**src/rtl/enemy_pkg.sv**
```systemverilog
// rtl/enemy_pkg.sv - shared widths, screen geometry and spawn FSM states for the enemy spawner
package enemy_pkg;

  localparam int X_W              = 10;
  localparam int Y_W              = 10;
  localparam int SCREEN_W         = 640;
  localparam int SCREEN_H_DEFAULT = 480;

  typedef enum logic {
    IDLE,
    ADVANCE
  } spawn_state_t;

endpackage

```
**src/rtl/lowest_free_sel.sv**
```systemverilog
// rtl/lowest_free_sel.sv - lowest-index priority select over a free-slot mask
module lowest_free_sel #(
  parameter int N = 4,
  localparam int IW = (N > 1) ? $clog2(N) : 1
) (
  input  logic [N-1:0]  free,
  output logic          found,
  output logic [IW-1:0] idx
);

  // Scan from the top so the last hit, the lowest index, wins.
  always_comb begin
    found = 1'b0;
    idx   = '0;
    for (int i = N - 1; i >= 0; i--) begin
      if (free[i]) begin
        found = 1'b1;
        idx   = IW'(i);
      end
    end
  end

endmodule

```
**src/rtl/enemy_spawner.sv**
```systemverilog
// rtl/enemy_spawner.sv - consumes generator x values, spawns enemies into a slot table and moves them per frame
module enemy_spawner
  import enemy_pkg::*;
#(
  parameter int N_SLOTS      = 4,
  parameter int SPAWN_FRAMES = 60,
  parameter int SPEED        = 2,
  parameter int SCREEN_H     = SCREEN_H_DEFAULT
) (
  input  logic                     clk,
  input  logic                     reset,
  input  logic                     frame_tick,
  input  logic                     spawn_en,
  input  logic [X_W-1:0]           x_in,
  input  logic [N_SLOTS-1:0]       kill,
  output logic                     next,
  output logic [N_SLOTS-1:0]       active,
  output logic [N_SLOTS*X_W-1:0]   enemy_x,
  output logic [N_SLOTS*Y_W-1:0]   enemy_y
);

  localparam int TW = (SPAWN_FRAMES > 1) ? $clog2(SPAWN_FRAMES) : 1;
  localparam int IW = (N_SLOTS > 1) ? $clog2(N_SLOTS) : 1;
  localparam int YN = Y_W + 1;

  spawn_state_t                  state_q, state_d;
  logic [TW-1:0]                 timer_q, timer_d;
  logic                          pending_q, pending_d;
  logic [N_SLOTS-1:0]            active_q, active_d;
  logic [N_SLOTS-1:0][X_W-1:0]   x_q, x_d;
  logic [N_SLOTS-1:0][Y_W-1:0]   y_q, y_d;
  logic [YN-1:0]                 y_new;
  logic                          free_found;
  logic [IW-1:0]                 free_idx;
  logic                          spawn;
  logic                          expire;

  lowest_free_sel #(
    .N (N_SLOTS)
  ) u_sel (
    .free  (~active_q),
    .found (free_found),
    .idx   (free_idx)
  );

  always_comb begin
    state_d   = state_q;
    timer_d   = timer_q;
    pending_d = pending_q;
    active_d  = active_q;
    x_d       = x_q;
    y_d       = y_q;
    y_new     = '0;
    expire    = 1'b0;
    // Spawning is blocked in ADVANCE so x_in is never read before the generator steps.
    spawn     = (state_q == IDLE) && pending_q && free_found;

    if (frame_tick && spawn_en) begin
      if (timer_q == TW'(SPAWN_FRAMES - 1)) begin
        timer_d = '0;
        expire  = 1'b1;
      end else begin
        timer_d = timer_q + TW'(1);
      end
    end

    if (spawn)  pending_d = 1'b0;
    if (expire) pending_d = 1'b1;

    case (state_q)
      IDLE:    if (spawn) state_d = ADVANCE;
      ADVANCE: state_d = IDLE;
      default: state_d = IDLE;
    endcase

    for (int i = 0; i < N_SLOTS; i++) begin
      if (active_q[i]) begin
        if (kill[i]) begin
          active_d[i] = 1'b0;
        end else if (frame_tick) begin
          // 11-bit sum so a y near 1023 cannot wrap back on screen.
          y_new = {1'b0, y_q[i]} + YN'(SPEED);
          if (y_new >= YN'(SCREEN_H)) active_d[i] = 1'b0;
          else                        y_d[i]      = y_new[Y_W-1:0];
        end
      end else if (spawn && (free_idx == IW'(i))) begin
        active_d[i] = 1'b1;
        x_d[i]      = x_in;
        y_d[i]      = '0;
      end
    end
  end

  always_ff @(posedge clk) begin
    if (reset) begin
      state_q   <= IDLE;
      timer_q   <= '0;
      pending_q <= 1'b0;
      active_q  <= '0;
      x_q       <= '0;
      y_q       <= '0;
    end else begin
      state_q   <= state_d;
      timer_q   <= timer_d;
      pending_q <= pending_d;
      active_q  <= active_d;
      x_q       <= x_d;
      y_q       <= y_d;
    end
  end

  assign next    = (state_q == ADVANCE);
  assign active  = active_q;
  assign enemy_x = x_q;
  assign enemy_y = y_q;

endmodule

```
**config.mk**
```make
export PLATFORM = ihp-sg13g2
export DESIGN_NAME = enemy_spawner
export DESIGN_NICKNAME = d
export VERILOG_FILES = /design/src/rtl/enemy_pkg.sv /design/src/rtl/lowest_free_sel.sv /design/src/rtl/enemy_spawner.sv
export SDC_FILE = /design/constraint.sdc
export NUM_CORES = 1
export LEC_CHECK = 0
export ABC_AREA = 1
export BUFFER_PORTS_ARGS = -buffer_cell sg13g2_buf_2
export CORE_MARGIN = 20
export CORE_UTILIZATION = 55
export CTS_BUF_LIST = sg13g2_buf_16
export CTS_CLUSTER_SIZE = 5
export DETAILED_ROUTE_END_ITERATION = 12
export HOLD_SLACK_MARGIN = 0.05
export PLACE_DENSITY = 0.82
export SLEW_MARGIN = 20
export SYNTH_ARGS = -nofsm -noshare
export SYNTH_HDL_FRONTEND = slang
export SYNTH_SLANG_ARGS = --single-unit
```
**constraint.sdc**
```tcl
create_clock -name clk -period 1.32 [get_ports clk]
set_input_delay 0.264 -clock clk [delete_from_list [all_inputs] [get_ports clk]]
set_output_delay 0.264 -clock clk [all_outputs]
set_load 0.01 [all_outputs]
```
# After elaboration in Yosys (flattened, before gate mapping)
# Index checks and enable logic that the tools add are counted.
[totals] reg_bits=92 latch_bits=0 ram_bits=0 romBits=0 input_bits=18 out_inout_bits=85 elab_cells=119 n_memories=0
[op_classes] n_addsub=5 n_mul=0 div_mod_pow=0 n_lt_le_gt_ge=4 eq_ne=16 n_shift=0 muxes=55 bitwise=6 reduce_logical=21
[op_table] op="$mux 10" count=20
[op_table] op="$add 10x2->11 const B" count=4
[op_table] op="$ge 11x9->1 const B" count=4
[op_table] op="$mux 1" count=29
[op_table] op="$ne 2x2->1 const B" count=12
[op_table] op="$reduce_and 4->1" count=4
[op_table] op="$reduce_bool 2->1" count=5
[op_table] op="$mux 2" count=4
[op_table] op="$reduce_and 2->1" count=4
[op_table] op="$logic_and 1x1->1" count=7
[op_table] op="$add 6x1->6 const B" count=1
[op_table] op="$eq 6x6->1 const B" count=1
[op_table] op="$mux 6" count=1
[op_table] op="$not 1->1" count=5
[op_table] op="$eq 2x2->1 const B" count=2
[op_table] op="$not 4->4" count=1
[op_table] op="$eq 2x1->1 const B" count=1
[op_table] op="$logic_not 2->1" count=1
[op_table] op="$pmux 1 s2" count=1

# Logic depth before layout (Yosys ltp)
[depth] depth_word=9 ltp_mapped=13 ltp_nobuf=12

# Modules after synthesis
# From an unflattened synthesis, not the netlist that was laid out.
[hier_totals] cells_unflattened=581 hier_area_um2=8415.1
[by_module_without_submodules] mod="enemy_spawner" n_inst=1 cells_per_inst=574 area_per_inst_um2=8355.3 seq_area_each_um2=4311.0
[by_module_without_submodules] mod="lowest_free_sel" n_inst=1 cells_per_inst=7 area_per_inst_um2=59.9 seq_area_each_um2=0.0

# Worst setup path after synthesis
# Ideal clock, no wire load.
[synth_timing] kind="register -> register" start="reg y_q (netlist bit enemy_y[31])" end="reg y_q (netlist bit enemy_y[31])" setup_ns=0.119 t_arrival_ns=1.092 t_required_ns=1.201 slack_ns=0.109 path_stages_with_launch=13 path_buffers=1 synth_period_minus_slack_ns=1.211 cell_sequence="dfrbpq_1 > nand2_2 > nor2_2 > nand2_2 > nor2_2 > nand3_1 > nand3_1 > nand3_1 > nand2_2 > buf_8 > nand2_2 > nand2_1 > nor2_2"
[synth_between] elab_chain_cells=5 elab_cells_between_ends=8 cone_classes="add/sub: 1; order compare: 1; eq/ne: 1; mux: 4; reduce/logical: 1"
[synth_rtl] element="start, declared" line="enemy_spawner.sv:31" rtl="logic [N_SLOTS-1:0][Y_W-1:0] y_q, y_d;"
[synth_rtl] element="start signal, assigned" line="enemy_spawner.sv:108" rtl="y_q <= y_d;"
[synth_rtl] element="$add 10x2->11 *" line="enemy_spawner.sv:82" rtl="y_new = {1'b0, y_q[i]} + YN'(SPEED);"
[synth_rtl] element="parallel branches: the longest is 4 deep, another holds $ge 11x9->1"
# Mark *: on every way between the ends. The select of a mux whose other input is x is not followed.
# A chain may end at the register's enable or synchronous reset.

# Worst setup path after layout
[layout_timing] start="reg y_q (netlist bit enemy_y[12])" end="reg y_q (netlist bit enemy_y[12])"
# Same word-level chain as after synthesis.

==> summary.md <==
| Metric | Value |
|---|---|
| PD cells | 589.3 nW/um^2 |
| Yosys cell types | 21 |
| I/O pins | 103 |
| Fin. Hold Viols | 0 |
| Starting Density | 57.01% |
| Die ar. | 25990 um^2 |
| Syn Inst Count | 557 |
| Avg Vias per Cell | 5.253 |
| Tap cell count | 0 |
| Commonest non-fill, non-tap cell in the layout | buf_2 |
| DR WL/cell | 21.77 um |
| Final setup viols | 17 |
| Largest cells by area after synthesis | dfrbpq_1 (53%), a21oi_1 (7.5%), nand2_1 (7.4%), inv_1 (5.9%), o21ai_1 (5.4%) |
| Placed insts | 772 |
| Layout cell share with drive strength beyond 1 | 21.61% |
| CP Data Required Time | 1.41 ns |
| Max stage delay cell, worst path | dfrbpq_2 |
| Std cell rows | 31 |
| CP endpoint kind | flip-flop |
| Number of synthesized register bits | 88 |
| Nets | 845 |
| N_diodes | 0 |
| Die Height | 161.2 um |
| Initial antenna violation count | 0 |
| Outcome | complete, but fails checks |
| Critical Path Max Stage Delay | 0.20 ns |
| Max_cap viols | 0 |
| CTS Sinks | 88 |
| Total GRT Usage | 9.037% |
| P&R area growth vs syn | 35.95% |
| LEAKAGE | 273.3 nW |
| CTS root buf | buf_16 |
| Yosys warns | 1 |
| Slew @ Worst Pin | 0.2904 ns |
| CORE AREA | 14170 um^2 |
| Vias | 4376 |
| TNS Setup | -0.6204 ns |
| Largest net degree at the start of global routing | 17 |
| Main synth FF type | dfrbpq_1 |
| Clk slew on worst S/H paths | 0.02 ns |
| Final Util | 77.51% |
| Die W | 161.2 um |
| Post-DP HPWL | 13.36 mm |
| Syn_area_per_cell | 14.51 um^2 |
| Skew final | 0.006140 ns |
| Grt ovf | 0 |
| Register area share after synthesis | 53.35% |
| Critical path peak fanout | 5 |
| Placed Area | 9778 um^2 |
| Top Family by Delay on Critical Path | simple AND/OR/NAND/NOR gates |
| Worst Setup Slack, final | -0.07886 ns |
| Arrival time of the worst setup path | 1.49 ns |
| Drt first pass iters | 4 |
| H-tree levels | 4 |
| Max Clock Freq | 714.9 MHz |
| RSZ-0062 raised after global routing | yes |
| Critical Path Source Type | flip-flop |
| DP Worst Slack | -0.01969 ns |
| Max VDD drop | 13.73 mV |
| Period minus WS final | 1.399 ns |
| Max-fanout violation count | 1 |
| Initial DRC count | 224 |
| DRC viols | 0 |
| Cells along the critical path | nand2_2 > nor3_2 > nand3_1 > nand2_1 > nand3_1 > nand3_1 > nand2_2 > buf_2 > nand2_1 > nand2_1 > nor2_1 |
| Remaining antenna violation count after routing | 0 |
| Post-Layout Inst Area | 10990 um^2 |
| Max Buffers Root-to-Sink | 2 |
| Port bufs | 98 |
| Post-Syn Area | 8081 um^2 |
| Placer congestion estimate | 0.5196 |
| Area share of the largest cell type after synthesis | 53.35% |
| CTS tree | built |
| Most frequent cells in the layout | buf_2 (110), inv_1 (93), tiehi (88), dfrbpq_1 (84), buf_1 (78) |
| Total wire length | 18.13 mm |
| Clock Latency Late Sink | 0.21 ns |
| Num CTS Buffers | 17 |
| Buf+Inv Stages, Crit Path | 1 |
| Total power | 6.474 mW |
| Synth area leader | dfrbpq_1 |
| Worst hold slack | 0.1968 ns |
| First-pass GRT wire length | 26.99 mm |
| Vias in the first global route | 4114 |
| Normalized max-slew margin | 88.42% |
| WS Path Type | flip-flop to flip-flop |
| Cell Count, Final, Fillers Out | 833 |
| Final period util | 106.0% |
| Failing checks | max-fanout violations, negative setup slack |
| Fin. max-slew vios | 0 |
| Worst hold path class | input pin to flip-flop |
final timing paths:
| kind | from | endpoint | slack [ns] | cells after the start |
|---|---|---|---|---|
| setup / recovery | enemy_y[12]$_SDFFE_PP0P_ | enemy_y[12]$_SDFFE_PP0P_ | -0.08 | 11 |
| hold / removal | reset | enemy_y[5]$_SDFFE_PP0P_ | 0.20 | 2 |
| setup reg to reg | enemy_y[12]$_SDFFE_PP0P_ | enemy_y[12]$_SDFFE_PP0P_ | -0.08 | 11 |
| hold reg to reg | enemy_x[16]$_SDFFE_PP0P_ | enemy_x[16]$_SDFFE_PP0P_ | 0.29 | 2 |
synthesized netlist by cell type (2+ instances only):
cell,count
buf_8,4
nor2_2,7
a21oi_1,67
nor2_1,54
nor2b_1,13
nor3_2,3
nand2_2,14
nand3_1,36
dfrbpq_1,88
inv_1,87
nand2_1,82
a21oi_2,2
buf_1,27
nor3_1,15
o21ai_1,48
nand2b_1,5
flip-flops by register name (all words and copies together) (netlist names):
name       count
enemy_x       40
pending_q      1
timer_q        6
active         4
next           1
enemy_y       36
repair_timing:
item                                    4_1_cts  5_1_grt
gates resized for setup                       1       33
pin swaps                                     1       17
endpoints found under the setup margin       10       38
hold buffers                                  0        0
setup buffers                                11       26
routing by layer:
metal	track usage, %	vias up	wire (um)
Metal1	-	2285	-
Metal2	24.89	1967	10330
Metal3	12.74	122	7197
Metal4	0	2	606
Metal5	0	-	2
logic make-up (layout without fill, tap and decap cells):
logic type | Yosys count | after routing | share of synthesized area, %
AO/OA/AOI/OAI | 117 | 117 | 13.27
buffers and inverters | 118 | 304 | 9.452
flip-flops | 88 | 88 | 53.35
other | 2 | 92 | 0.1796
AND/OR/NAND/NOR | 232 | 232 | 23.75
cell type report:
cell class / instances / area, um^2
sequential: 88 / 4318
inverter: 87 / 477.2
clock buffer: 17 / 771.1
tie: 92 / 667.7
timing repair buffer: 192 / 1640
fill: 605 / 3188
clock inverter: 8 / 43.55
multi-input combinational: 349 / 3068
where the power goes:
group | switching, mW | internal (mW)
sequential | 0.00130 | 3.62
combinational | 0.0993 | 0.0332
clock | 0.848 | 1.87
worst reg2reg max path, delay by kind of cell, from the launching register on:
| kind | cells | stage delay, ns |
|---|---|---|
| AND/OR/NAND/NOR | 10 | 0.96 |
| buffers and inverters | 1 | 0.12 |
| flip-flops | 1 | 0.20 |
Power figures use the tool's default switching activity.
